File: src/rtl/branch_resolve_unit.sv
// ---------------------------------------------------------------------------
// branch_resolve_unit
//   EX-stage branch resolution. Computes the real next PC of a conditional
//   branch / JAL / JALR, compares it with the PC predicted at fetch, and
//   drives the pipeline flush, the PC redirect, the predictor update port and
//   two saturating performance counters.
//
// Ports
//   clk, reset          clock, synchronous active-high reset
//   ex_valid            ID/EX holds a live instruction
//   is_stall            EX instruction does not resolve this cycle
//   is_branch/jal/jalr  control-flow kind of the EX instruction
//   bcond               ALU branch condition
//   ex_pc, ex_predicted_pc, ex_imm, ex_rs1   EX operands
//   actual_pc           resolved next PC (combinational)
//   mispredict          resolved this cycle with a wrong prediction
//   flush_if_id/id_ex   squash the younger pipeline registers at next edge
//   redirect_valid/pc   registered PC redirect (one-cycle pulse, pc holds)
//   upd_valid/pc/target/taken  registered predictor update (pulse, data holds)
//   branch_count        resolved control-flow instructions (saturating)
//   mispredict_count    mispredictions (saturating)
// ---------------------------------------------------------------------------
module branch_resolve_unit #(
  parameter int XLEN  = 32,
  parameter int CNT_W = 32
) (
  input  logic             clk,
  input  logic             reset,
  input  logic             ex_valid,
  input  logic             is_stall,
  input  logic             is_branch,
  input  logic             is_jal,
  input  logic             is_jalr,
  input  logic             bcond,
  input  logic [XLEN-1:0]  ex_pc,
  input  logic [XLEN-1:0]  ex_predicted_pc,
  input  logic [XLEN-1:0]  ex_imm,
  input  logic [XLEN-1:0]  ex_rs1,
  output logic [XLEN-1:0]  actual_pc,
  output logic             mispredict,
  output logic             flush_if_id,
  output logic             flush_id_ex,
  output logic             redirect_valid,
  output logic [XLEN-1:0]  redirect_pc,
  output logic             upd_valid,
  output logic [XLEN-1:0]  upd_pc,
  output logic [XLEN-1:0]  upd_target,
  output logic             upd_taken,
  output logic [CNT_W-1:0] branch_count,
  output logic [CNT_W-1:0] mispredict_count
);

  localparam logic [0:0] S_IDLE  = 1'b0;
  localparam logic [0:0] S_FLUSH = 1'b1;

  // JALR clears bit 0 of its computed target.
  localparam logic [XLEN-1:0] JALR_MASK = {{(XLEN-1){1'b1}}, 1'b0};

  logic [0:0]       r_state;
  logic             r_redirect_valid;
  logic [XLEN-1:0]  r_redirect_pc;
  logic             r_upd_valid;
  logic [XLEN-1:0]  r_upd_pc;
  logic [XLEN-1:0]  r_upd_target;
  logic             r_upd_taken;
  logic [CNT_W-1:0] r_branch_count;
  logic [CNT_W-1:0] r_mispredict_count;

  logic             w_is_ctl;
  logic             w_taken;
  logic [XLEN-1:0]  w_pc_rel;
  logic [XLEN-1:0]  w_jalr_tgt;
  logic [XLEN-1:0]  w_target;
  logic [XLEN-1:0]  w_seq_pc;
  logic [XLEN-1:0]  w_actual_pc;
  logic             w_resolve;
  logic             w_mispredict;
  logic             w_flush;
  logic             w_branch_sat;
  logic             w_mispred_sat;

  // -------------------------------------------------------------------------
  // Target / next-PC computation (all sums wrap mod 2^XLEN)
  // -------------------------------------------------------------------------
  assign w_is_ctl   = is_branch | is_jal | is_jalr;
  assign w_taken    = is_jal | is_jalr | (is_branch & bcond);
  assign w_pc_rel   = ex_pc + ex_imm;
  assign w_jalr_tgt = (ex_rs1 + ex_imm) & JALR_MASK;
  assign w_target   = is_jalr ? w_jalr_tgt : w_pc_rel;
  assign w_seq_pc   = ex_pc + XLEN'(4);
  assign w_actual_pc = w_taken ? w_target : w_seq_pc;

  // The instruction in EX during FLUSH is wrong-path, so only IDLE resolves.
  // Reset masks the combinational strobes so nothing leaks out in that cycle.
  assign w_resolve    = ~reset & ex_valid & w_is_ctl & ~is_stall & (r_state == S_IDLE);
  assign w_mispredict = w_resolve & (w_actual_pc != ex_predicted_pc);
  // Cycle T kills the two wrong-path instructions already in IF/ID and ID/EX;
  // T+1 (FLUSH) kills the one fetched during T before the redirect lands.
  assign w_flush      = ~reset & (w_mispredict | (r_state == S_FLUSH));

  assign w_branch_sat  = &r_branch_count;
  assign w_mispred_sat = &r_mispredict_count;

  // -------------------------------------------------------------------------
  // Flush FSM: one extra flush cycle after every mispredict
  // -------------------------------------------------------------------------
  always_ff @(posedge clk) begin
    if (reset) begin
      r_state <= S_IDLE;
    end else begin
      case (r_state)
        S_IDLE:  r_state <= w_mispredict ? S_FLUSH : S_IDLE;
        S_FLUSH: r_state <= S_IDLE;
        default: r_state <= S_IDLE;
      endcase
    end
  end

  // -------------------------------------------------------------------------
  // Redirect: valid pulses for one cycle, target holds afterwards
  // -------------------------------------------------------------------------
  always_ff @(posedge clk) begin
    if (reset) begin
      r_redirect_valid <= 1'b0;
      r_redirect_pc    <= '0;
    end else begin
      r_redirect_valid <= w_mispredict;
      if (w_mispredict) r_redirect_pc <= w_actual_pc;
    end
  end

  // -------------------------------------------------------------------------
  // Predictor update: every resolve trains the predictor, hit or miss
  // -------------------------------------------------------------------------
  always_ff @(posedge clk) begin
    if (reset) begin
      r_upd_valid  <= 1'b0;
      r_upd_pc     <= '0;
      r_upd_target <= '0;
      r_upd_taken  <= 1'b0;
    end else begin
      r_upd_valid <= w_resolve;
      if (w_resolve) begin
        r_upd_pc     <= ex_pc;
        r_upd_target <= w_actual_pc;
        r_upd_taken  <= w_taken;
      end
    end
  end

  // -------------------------------------------------------------------------
  // Saturating performance counters
  // -------------------------------------------------------------------------
  always_ff @(posedge clk) begin
    if (reset) begin
      r_branch_count     <= '0;
      r_mispredict_count <= '0;
    end else begin
      if (w_resolve && !w_branch_sat)     r_branch_count     <= r_branch_count + 1'b1;
      if (w_mispredict && !w_mispred_sat) r_mispredict_count <= r_mispredict_count + 1'b1;
    end
  end

  assign actual_pc        = w_actual_pc;
  assign mispredict       = w_mispredict;
  assign flush_if_id      = w_flush;
  assign flush_id_ex      = w_flush;
  assign redirect_valid   = r_redirect_valid;
  assign redirect_pc      = r_redirect_pc;
  assign upd_valid        = r_upd_valid;
  assign upd_pc           = r_upd_pc;
  assign upd_target       = r_upd_target;
  assign upd_taken        = r_upd_taken;
  assign branch_count     = r_branch_count;
  assign mispredict_count = r_mispredict_count;

endmodule

File: config.mk
export PLATFORM = asap7
export DESIGN_NAME = branch_resolve_unit
export DESIGN_NICKNAME = d
export VERILOG_FILES = /design/src/rtl/branch_resolve_unit.sv
export SDC_FILE = /design/constraint.sdc
export NUM_CORES = 1
export LEC_CHECK = 0
export BUFFER_PORTS_ARGS = -buffer_cell BUFx2_ASAP7_75t_R
export CORE_MARGIN = 1
export CORE_UTILIZATION = 45
export CORNER = BC
export DETAILED_ROUTE_END_ITERATION = 10
export MAX_ROUTING_LAYER = M5
export PLACE_DENSITY = 0.79
export SYNTH_ARGS = -nofsm -noshare
export SYNTH_HDL_FRONTEND = slang
export SYNTH_SLANG_ARGS = --single-unit
File: constraint.sdc
# times in ps, capacitances in fF
create_clock -name clk -period 1080 [get_ports clk]
set_input_delay 108 -clock clk [delete_from_list [all_inputs] [get_ports clk]]
set_output_delay 108 -clock clk [all_outputs]
set_load 2 [all_outputs]
After elaboration in Yosys (flattened, before gate mapping). Cells that the tools add are included.

Div/mod/pow operators: 0. Bitwise operators: 15. Mux-type cells: 4. Shift operators: 0. Multipliers: 0. $lt $le $gt $ge: 0. Reductions and logical operators: 6. Eq/ne operators: 1. $add $sub $neg: 5.

Operator list (number): adder 32 x 1 -> 32 bit, second input constant (2); adder 32 bit (2); two-way mux 32 bit (2); AND reduction 32 bit (2); adder 32 x 3 -> 32 bit, second input constant (1); inequality test 32 bit (1); bitwise AND 1 bit (7); OR 1 bit (5); NOT 1 bit (3); logical AND 1 bit (2); zero test 1 bit (2); one-hot mux 1 bit (2 select lines) (1); two-way mux 1 bit (1).

Bits of input ports: 136. Latch bits: 0. Bits in read-only memories: 0. Flip-flop bits (word level): 164. Memory bits (writable): 0. Output and inout port bits: 198. Memories: 0.

Depth between registers and ports, before layout. Gate-level depths: netlist (run 1).

Depth in word-level cells: 8. Mapped depth: 20. Depth with buffers taken out: 16.

Least setup slack after synthesis (run 1). No wires, ideal clock.

Path type: input to output. Start: in ex_pc[3]. End: out flush_if_id. Stages: 17. Setup slack: 447.8 ps. Arrival time: 524.2 ps. Data required time: 972.0 ps. Buffers on the path: 4. Cells stage by stage: BUFx2 -> AND4x1 -> AND4x1 -> AND3x1 -> AND2x2 -> XNOR2x2 -> OR2x2 -> OA31x2 -> XNOR2x2 -> OR5x1 -> OR5x1 -> OR5x1 -> BUFx3 -> NAND2x2 -> BUFx4f -> OAI21x1 -> BUFx2.

Cells in the longest elaborated chain, start to end: 7. Elaborated cells on any way between the ends: 8.

Ends and longest elaborated chain: from (decl) (RTL line 35) `input logic [XLEN-1:0] ex_pc,`; adder 32 bit (RTL line 87) `assign w_pc_rel = ex_pc + ex_imm;`; two-way mux 32 bit (RTL line 89) `assign w_target = is_jalr ? w_jalr_tgt : w_pc_rel;`; two-way mux 32 bit * (RTL line 91) `assign w_actual_pc = w_taken ? w_target : w_seq_pc;`; inequality test 32 bit * (RTL line 96) `assign w_mispredict = w_resolve & (w_actual_pc != ex_predicted_pc);`; bitwise AND 1 bit * (RTL line 96); OR 1 bit * (RTL line 99) `assign w_flush = ~reset & (w_mispredict | (r_state == S_FLUSH));`; bitwise AND 1 bit * (RTL line 99); to (decl) (RTL line 41) `output logic flush_if_id,`.

Mark *: on every way between the ends. The rest lies on a longest branch, timed or not.

Worst setup path in the final report (run 1).
Start: in is_jalr. End: out flush_if_id.

Cells in the longest elaborated chain, start to end: 7. Elaborated cells on any way between the ends: 12.

Ends and longest elaborated chain: from (decl) (RTL line 33) `input logic is_jalr,`; OR 1 bit (on tied branches) (RTL line 86, 85); OR 1 bit or bitwise AND 1 bit (tied branches) (RTL line 86, 95); two-way mux 32 bit or bitwise AND 1 bit (tied branches) (RTL line 91, 95); inequality test 32 bit or bitwise AND 1 bit (tied branches) (RTL line 96, 95); bitwise AND 1 bit * (RTL line 96); OR 1 bit * (RTL line 99); bitwise AND 1 bit * (RTL line 99).

Marked as above.

==> results of run 1 <==
-- critical path: cells and delay by family --
| kind | cells | cell delay (ps) |
|---|---|---|
| simple gates | 7 | 279 |
| compound gates | 4 | 184 |
| buf+inv | 3 | 100 |
| xor+xnor | 1 | 22 |
-- flip-flops by register name, indices dropped and copies added (netlist names) --
register          count
upd_taken             1
upd_pc               32
upd_valid             1
r_state               1
redirect_valid        1
branch_count         32
redirect_pc          32
upd_target           32
mispredict_count     32
-- power by group --
part / switching [mW] / leakage, nW / internal [mW]
registers: 0.00439 / 26.9 / 0.241
clock network: 0.110 / 7.01 / 0.170
logic: 0.149 / 132 / 0.145
-- kinds of logic (layout without fill, tap and decap cells) --
kind of cell,after synthesis,in the layout,synth area share (%)
xor gates and xnor gates,176,176,13.00
and+or+nand+nor,618,618,26.63
DFF,164,164,22.02
AOI/OAI and AO/OA,497,497,27.55
adders and majority gates,36,36,2.243
buffers and inverters,326,576,8.560
-- layout make-up --
type / count / area share, %
clock buffer: 23 / 2.562
sequential: 164 / 19.50
tap: 162 / 1.926
inverter: 206 / 3.704
multi-input combinational: 1327 / 61.47
clock inverter: 9 / 0.7372
timing repair buffer: 338 / 10.10
-- synthesized netlist by cell type (all sizes together) (37+ instances only) --
| library cell | instances |
|---|---|
| NOR2 | 40 |
| XOR2 | 114 |
| AND3 | 94 |
| AND4 | 53 |
| OR2 | 74 |
| INV | 206 |
| AND2 | 153 |
| NAND2 | 78 |
| AOI21 | 38 |
| DFFHQN | 164 |
| OAI21 | 37 |
| BUF | 120 |
| XNOR2 | 62 |
| AO21 | 150 |
| OA211 | 112 |
| OR3 | 45 |
-- metal layers --
metal	up-vias	track usage [%]
M3	1258	25.19
M4	265	3.141
M1	6851	-
M6	0	-
M7	-	-
M2	9598	26.87
M5	0	4.731
-- metrics by stage --
stage                     cell area [um^2]  power [mW]
final                                245.2      0.8192
after global routing                 245.2      0.8390
after CTS                            245.2      0.8202
after detailed placement             237.1      0.5442
after global placement               237.1      0.5418
after floorplan                      217.2      0.4864
-- final timing paths --
kind | end | slack (ps)
worst max register to register | branch_count[26] | 623
worst min register to register | redirect_pc[9] | 36
worst max-delay path | flush_if_id | 235
worst min-delay path | redirect_pc[9] | 36
==> impl_metrics.env, run 1 <==
export IMPL_status="completed"
export IMPL_htree_num_levels=4
export IMPL_cp_common_cell="OR5x1"
export IMPL_clockBufferDepth=2
export IMPL_critPathKind="input pin to output port"
export IMPL_initial_utilization_pct=45.29
export IMPL_clock_sinks=164
export IMPL_cts_tree="built"
export IMPL_max_slew_margin_pct=35.25
export IMPL_synth_top_cell_by_area="DFFHQNx1"
export IMPL_hold_viol=0
export IMPL_crit_path_top_delay_cell="NAND2x2"
export IMPL_wl_m4_um=660
export IMPL_core_um2=479.5
export IMPL_syn_nets=1955
export IMPL_overflow=0
export IMPL_setup_viol=0
export IMPL_seq_area_um2=47.82
export IMPL_die_h_um=23.97
export IMPL_syn2layout_area_growth_pct=12.93
export IMPL_synthArstFlopShare_pct=0
export IMPL_rows=81
export IMPL_slowest_delay_ps=88
export IMPL_peakVddDrop_uv=4244
export IMPL_critPathArrivalTime_ps=737
export IMPL_num_vias=17972
export IMPL_ys_types=45
export IMPL_clock_tree_root_cell="BUFx8"
export IMPL_yosysSeqAreaShare_pct=22.02
export IMPL_power_density_nw_per_um2=3341
export IMPL_numPortBuffers=333
export IMPL_ios=334
export IMPL_startpoint="is_jalr"
export IMPL_routedWlPerCell_um=2.687
export IMPL_place_gp_congestion=0.6989
export IMPL_finalCritPeriodShare_pct=78.22
export IMPL_synth_area_top_cells="DFFHQNx1, XOR2x2, AND2x2, AO21x1, OA211x2"
export IMPL_crit_fanout=50
export IMPL_ctsResizeCount=0
export IMPL_crit_required_ps=972
export IMPL_hold_path_class="flop to flop"
export IMPL_wl_m3_um=2903
export IMPL_multi_input_area_um2=150.7
export IMPL_synth_seq_cells=164
export IMPL_nFillCells=2416
export IMPL_num_antenna_cells=0
export IMPL_final_antenna_net_count=0
export IMPL_place_hpwl_um=4939
export IMPL_grt_pass1_vias=16431
export IMPL_wl_um=5990
export IMPL_fin_setup_tns_ps=0
export IMPL_rr_worst_depth=10
export IMPL_dieArea_um2=574.4
export IMPL_worstReg2RegStart="r_state"
export IMPL_place_inst=2197
export IMPL_synth_top_area_share_pct=22.02
export IMPL_endpoint_kind="output port"
export IMPL_grt_pass1_wl_um=9043
export IMPL_final_common_cell="BUFx2"
export IMPL_finalNetCount=2192
export IMPL_wl_m2_um=2064
export IMPL_clkSlewWorstSetupHoldPaths_ps=10
export IMPL_ys_warn_count=1
export IMPL_rsz0062_at_grt="false"
export IMPL_cts_made_buffers=17
export IMPL_syn_avg_cell_area_um2=0.1195
export IMPL_drc=0
export IMPL_drtPass1Iterations=4
export IMPL_hold_path_startpoint="redirect_pc[9]"
export IMPL_vias_per_cell=8.063
export IMPL_drv_slew=0
export IMPL_instances_no_fill=2229
export IMPL_hold_buffers=0
export IMPL_p_leak_nw=166.0
export IMPL_period_needed_ps=844.8
export IMPL_timing_final_ws_setup_ps=235.2
export IMPL_grt_total_usage_pct=16.02
export IMPL_holdWs_ps=35.67
export IMPL_grt_max_degree=90
export IMPL_dp_slack_ps=230.6
export IMPL_synthCells=1817
export IMPL_drive_gt1_share_pct=47.75
export IMPL_path_cells="BUFx2 -> OR2x2 -> AO21x1 -> OA211x2 -> AO21x1 -> XOR2x2 -> OR3x1 -> OR5x1 -> OR5x1 -> OR5x1 -> OR5x1 -> BUFx3 -> NAND2x2 -> OAI21x1 -> BUFx2"
export IMPL_holdPathStages=1
export IMPL_finalClockSkew_ps=6.115
export IMPL_drv_cap=0
export IMPL_final_cell_mix="BUFx2, INVx1, DFFHQNx1, AND2x2, AO21x1"
export IMPL_synth_flop_cell="DFFHQNx1"
export IMPL_final_util_pct=51.15
export IMPL_tightest_slew_ps=207.2
export IMPL_dr_first_iter_drc_count=519
export IMPL_crit_path_start_kind="input pin"
export IMPL_die_width_um=23.97
export IMPL_max_freq_ghz=1.184
export IMPL_cts_setup_buffers=0
export IMPL_clkLatencyLatePin_ps=60
export IMPL_synth_area_um2=217.2
export IMPL_highest_layer="M5"
(Power assumes the default switching activity.)
==> run 2, diff against run 1 <==
clock period = 860 ps   (was 1080 ps; I/O delays follow)
==> run 2 against run 1 <==
Effect of this change: routed wire length shrank 0.53%; via count rose by 0.18%; sequential cell count did not move; count of clock-buffer cells in the layout down 4; critical path depth did not move; register-to-register slack worse by 190 ps; first-iteration DRC count down 11%; total power rose by 25%; final area barely moved; hold slack lost 0.15 ps; clock power rose by 22%; worst setup slack lost 46 ps; largest cell class unchanged.
==> impl_metrics.env, run 2 (synthesis gave the netlist of run 1 again) <==
export IMPL_die_width_um=23.97
export IMPL_worstReg2RegStart="r_state"
export IMPL_routedWlPerCell_um=2.671
export IMPL_place_inst=2200
export IMPL_final_antenna_net_count=0
export IMPL_hold_path_startpoint="redirect_pc[27]"
export IMPL_endpoint_kind="output port"
export IMPL_final_util_pct=51.12
export IMPL_grt_pass1_vias=16252
export IMPL_cts_tree="built"
export IMPL_drtPass1Iterations=4
export IMPL_dieArea_um2=574.4
export IMPL_cp_common_cell="OR5x1"
export IMPL_instances_no_fill=2231
export IMPL_vias_per_cell=8.070
export IMPL_max_slew_margin_pct=18.72
export IMPL_final_cell_mix="BUFx2, INVx1, DFFHQNx1, AND2x2, AO21x1"
export IMPL_rr_worst_depth=10
export IMPL_status="completed"
export IMPL_crit_path_start_kind="input pin"
export IMPL_critPathArrivalTime_ps=585
export IMPL_hold_end="redirect_pc[27]"
export IMPL_finalNetCount=2195
export IMPL_dr_first_iter_drc_count=464
export IMPL_grt_pass1_wl_um=8863
export IMPL_hold_buffers=0
export IMPL_power_density_nw_per_um2=4161
export IMPL_ctsResizeCount=0
export IMPL_period_needed_ps=670.5
export IMPL_rsz0062_at_grt="false"
export IMPL_numPortBuffers=333
export IMPL_crit_required_ps=774
export IMPL_drv_slew=0
export IMPL_peakVddDrop_uv=3682
export IMPL_htree_num_levels=4
export IMPL_hold_path_class="flop to flop"
export IMPL_critPathKind="input pin to output port"
export IMPL_clock_sinks=164
export IMPL_tightest_slew_ps=260.1
export IMPL_overflow=0
export IMPL_final_common_cell="BUFx2"
export IMPL_clock_tree_root_cell="BUFx8"
export IMPL_finalCritPeriodShare_pct=77.97
export IMPL_nFillCells=2424
export IMPL_num_vias=18004
export IMPL_die_h_um=23.97
export IMPL_hold_viol=0
export IMPL_rows=81
export IMPL_place_gp_congestion=0.6769
export IMPL_clkSlewWorstSetupHoldPaths_ps=11
export IMPL_ios=334
export IMPL_reg2reg_setup_slack_ps=436
export IMPL_crit_fanout=50
export IMPL_num_antenna_cells=0
export IMPL_wl_um=5958
export IMPL_setup_viol=0
export IMPL_max_freq_ghz=1.491
export IMPL_p_leak_nw=166.1
export IMPL_drv_cap=0
export IMPL_path_cells="BUFx2 -> AOI211x1 -> BUFx3 -> NOR2x1 -> AND3x1 -> AO21x1 -> XOR2x2 -> OR3x1 -> OR5x1 -> OR5x1 -> OR5x1 -> OR5x1 -> NAND2x2 -> OAI21x1 -> BUFx2"
export IMPL_slowest_delay_ps=71
export IMPL_drive_gt1_share_pct=47.80
export IMPL_initial_utilization_pct=45.29
export IMPL_core_um2=479.5
export IMPL_clkLatencyLatePin_ps=61
export IMPL_timing_rr_end="branch_count[26]"
export IMPL_grt_total_usage_pct=15.69
export IMPL_holdPathStages=1
export IMPL_fin_setup_tns_ps=0
export IMPL_cts_setup_buffers=0
export IMPL_grt_max_degree=122
export IMPL_crit_path_top_delay_cell="NOR2x1"
export IMPL_finalClockSkew_ps=4.794
export IMPL_drc=0
export IMPL_holdWs_ps=35.52
export IMPL_place_hpwl_um=4897
export IMPL_cts_made_buffers=17
export IMPL_syn2layout_area_growth_pct=12.87
export IMPL_clockBufferDepth=2
run 2: worst max-delay path by stage:
| stage | from | endpoint | slack [ps] | depth (start not counted) |
|---|---|---|---|---|
| final | is_branch | flush_if_id | 189 | 15 |
| after global routing | is_branch | flush_if_id | 168 | 15 |
| after CTS | is_branch | flush_if_id | 188 | 15 |
| after detailed placement | is_branch | flush_if_id | 188 | 15 |
| after global placement | is_branch | flush_if_id | 193 | 15 |
| after floorplan | ex_pc[3] | flush_if_id | 272 | 17 |
run 2: cell type report:
class                   count  area (um^2)  area share, %
clock buffers              19        5.613          2.290
clock inverters            12        2.027         0.8268
inverters                 206        9.083          3.706
multi-input cells        1327        150.7          61.50
flip-flops and latches    164        47.82          19.51
well taps                 162        4.724          1.927
repair buffers            341        25.09          10.24
run 2: power by group:
part / internal (mW) / switching (mW)
Clock: 0.199 / 0.144
Combinational: 0.182 / 0.187
Sequential: 0.302 / 0.00545
run 2: critical path, delay by kind of cell:
kind                   cells  cell delay (ps)
AO/OA/AOI/OAI              3               60
AND/OR/NAND/NOR            8              322
XOR/XNOR                   1               21
buffers and inverters      3               73
run 2: metal layers:
metal	track usage [%]	up-vias	wire length [um]
M1	-	6856	-
M2	26.29	9608	2073
M3	24.99	1274	2925
M4	2.975	266	634
M5	4.322	0	325
M6	-	0	0
M7	-	-	0
run 2: metrics by stage:
| stage | setup WS (ps) | area [um^2] | total power [mW] |
|---|---|---|---|
| 6_report | 189.5 | 245.1 | 1.020 |
| 5_1_grt | 168.0 | 245.1 | 1.044 |
| 4_1_cts | 188.3 | 245.1 | 1.021 |
| 3_5_place_dp | 188.0 | 237.5 | 0.6828 |
| 3_3_place_gp | 193.4 | 237.5 | 0.6795 |
| 2_1_floorplan | 271.8 | 217.2 | 0.6108 |
==> run 3, diff against run 2 <==
PLACE_DENSITY = 0.82   (was 0.79)
clock period = 540 ps   (was 860 ps; I/O delays follow)
==> run 3 against run 2 <==
Effect of this change: sequential power increased by 60%; count of clock-buffer cells in the layout increased by 5; clock power rose by 72%; total power rose by 64%; hold slack lost 3.3 ps; routed wire length rose by 0.84%; via count up 0.43%; worst setup slack got worse by 180 ps; final area grew 0.64%; die area unchanged; clock skew rose by 1.3 ps; cell count rose by 0.45%; critical endpoint is now mispredict; largest cell class unchanged; highest routed layer unchanged.
==> impl_metrics.env, run 3 (synthesis gave the netlist of run 1 again) <==
export IMPL_status="completed"
export IMPL_clock_tree_root_cell="BUFx8"
export IMPL_hold_end="upd_pc[0]"
export IMPL_vias_per_cell=8.069
export IMPL_initial_utilization_pct=45.29
export IMPL_cp_common_cell="OR5x1"
export IMPL_num_vias=18082
export IMPL_p_leak_nw=167.8
export IMPL_grt_max_degree=122
export IMPL_period_needed_ps=527.3
export IMPL_critPathArrivalTime_ps=473
export IMPL_ios=334
export IMPL_routedWlPerCell_um=2.681
export IMPL_max_freq_ghz=1.896
export IMPL_crit_path_top_delay_cell="OR5x1"
export IMPL_grt_total_usage_pct=15.85
export IMPL_holdPathStages=4
export IMPL_clockBufferDepth=2
export IMPL_die_h_um=23.97
export IMPL_worstPathBufferInverterCount=4
export IMPL_power_share_clock_pct=35.3
export IMPL_endpoint_kind="output port"
export IMPL_drc=0
export IMPL_slowest_delay_ps=43
export IMPL_pwr_share_comb_pct=35.4
export IMPL_clkSlewWorstSetupHoldPaths_ps=12
export IMPL_final_util_pct=51.45
export IMPL_setup_viol=0
export IMPL_grt_pass1_vias=16396
export IMPL_die_width_um=23.97
export IMPL_num_antenna_cells=0
export IMPL_p_sw_uw=528.4
export IMPL_path_cells="BUFx2 -> AND2x2 -> FAx1 -> INVx1 -> AO221x1 -> AOI211x1 -> OA21x2 -> OA211x2 -> AO21x1 -> AOI221x1 -> AND2x2 -> OR5x1 -> OR5x1 -> OR5x1 -> NAND2x2 -> INVx4 -> BUFx2"
export IMPL_ctsResizeCount=0
export IMPL_crit_required_ps=486
export IMPL_hold_path_startpoint="ex_pc[0]"
export IMPL_hold_buffers=0
export IMPL_drv_cap=0
export IMPL_finalNetCount=2204
export IMPL_power_share_sequential_pct=29.3
export IMPL_htree_num_levels=4
export IMPL_tightest_slew_ps=291.1
export IMPL_cts_tree="built"
export IMPL_final_antenna_net_count=0
export IMPL_peakVddDrop_uv=5792
export IMPL_dr_first_iter_drc_count=521
export IMPL_power_density_nw_per_um2=6783
export IMPL_finalCritPeriodShare_pct=97.65
export IMPL_wl_m3_um=3004
export IMPL_rows=81
export IMPL_rr_worst_depth=12
export IMPL_hold_viol=0
export IMPL_rsz0062_at_grt="false"
export IMPL_hold_path_class="input pin to flop"
export IMPL_core_um2=479.5
export IMPL_crit_path_start_kind="input pin"
export IMPL_holdWs_ps=32.17
export IMPL_clock_sinks=164
export IMPL_multi_input_area_um2=150.7
export IMPL_wl_m4_um=679
export IMPL_timing_rr_end="branch_count[26]"
export IMPL_crit_fanout=10
export IMPL_critPathKind="input pin to output port"
export IMPL_seq_area_um2=47.82
export IMPL_reg2reg_setup_slack_ps=184
export IMPL_cts_made_buffers=17
export IMPL_numPortBuffers=333
export IMPL_nFillCells=2411
export IMPL_syn2layout_area_growth_pct=13.60
export IMPL_overflow=0
export IMPL_place_gp_congestion=0.7288
export IMPL_final_common_cell="BUFx2"
export IMPL_p_total_mw=1.673
export IMPL_highest_layer="M5"
export IMPL_finalClockSkew_ps=6.048
export IMPL_swShare_pct=31.58
export IMPL_internal_power_mw=1.145
export IMPL_dieArea_um2=574.4
export IMPL_wl_um=6008
export IMPL_final_cell_mix="BUFx2, INVx1, DFFHQNx1, AND2x2, AO21x1"
export IMPL_grt_pass1_wl_um=8969
export IMPL_drv_slew=0
export IMPL_worstReg2RegStart="branch_count[4]"
export IMPL_place_hpwl_um=4923
export IMPL_wl_m2_um=2018
export IMPL_critical_path_top_delay_family="simple AND/OR/NAND/NOR gates"
export IMPL_fin_setup_tns_ps=0
export IMPL_drtPass1Iterations=4
export IMPL_cts_setup_buffers=0
export IMPL_max_slew_margin_pct=9.017
export IMPL_clkLatencyLatePin_ps=60
export IMPL_drive_gt1_share_pct=48.05
## run 3: final cells by class
type | count | share of cell area [%]
Clock buffer | 24 | 2.754
Clock inverter | 8 | 0.6147
Sequential cell | 164 | 19.39
Multi-Input combinational cell | 1327 | 61.11
Timing Repair Buffer | 350 | 10.54
Inverter | 206 | 3.682
Tap cell | 162 | 1.915
## run 3: power by group through the flow
stage	Sequential (mW)	Clock (mW)	Combinational, mW
2_1_floorplan	0.502	0	0.470
3_3_place_gp	0.503	0	0.582
3_5_place_dp	0.503	0	0.587
4_1_cts	0.490	0.592	0.588
5_1_grt	0.490	0.608	0.612
6_report	0.490	0.590	0.593
## run 3: worst max-delay path by stage
stage,slack (ps),startpoint,cells past startpoint,end
global route,1,ex_imm[0],17,flush_if_id
CTS,17,ex_imm[0],17,flush_id_ex
detailed placement,17,ex_imm[0],17,flush_id_ex
global placement,19,ex_imm[0],17,flush_id_ex
floorplan,16,ex_pc[3],17,flush_if_id
finish,13,ex_imm[0],17,mispredict
## run 3: stage by stage
| stage | cells | cell area, um^2 | setup WS, ps |
|---|---|---|---|
| 6_report | 2241 | 246.7 | 12.67 |
| 5_1_grt | 2241 | 246.7 | 1.031 |
| 4_1_cts | 2241 | 246.7 | 17.13 |
| 3_5_place_dp | 2209 | 238.4 | 17.45 |
| 3_3_place_gp | 2209 | 238.4 | 18.52 |
| 2_1_floorplan | 1817 | 217.2 | 15.82 |
## run 3: worst reg2reg max path: stages (launching register included)
cell and delay, ps:
DFFHQNx1 45, OR4x1 29, OR3x1 29, OR3x1 29, OR5x1 40, OR4x1 35, AND3x1 22, INVx1 9
OR4x1 26, OR2x2 28, OR3x1 17, XNOR2x2 21, AND2x2 14
## run 3: metal layers
layer	track usage [%]	up-vias
M1	-	6875
M2	26.08	9669
M3	25.78	1286
M4	3.121	252
M5	4.051	0
M6	-	0
M7	-	-
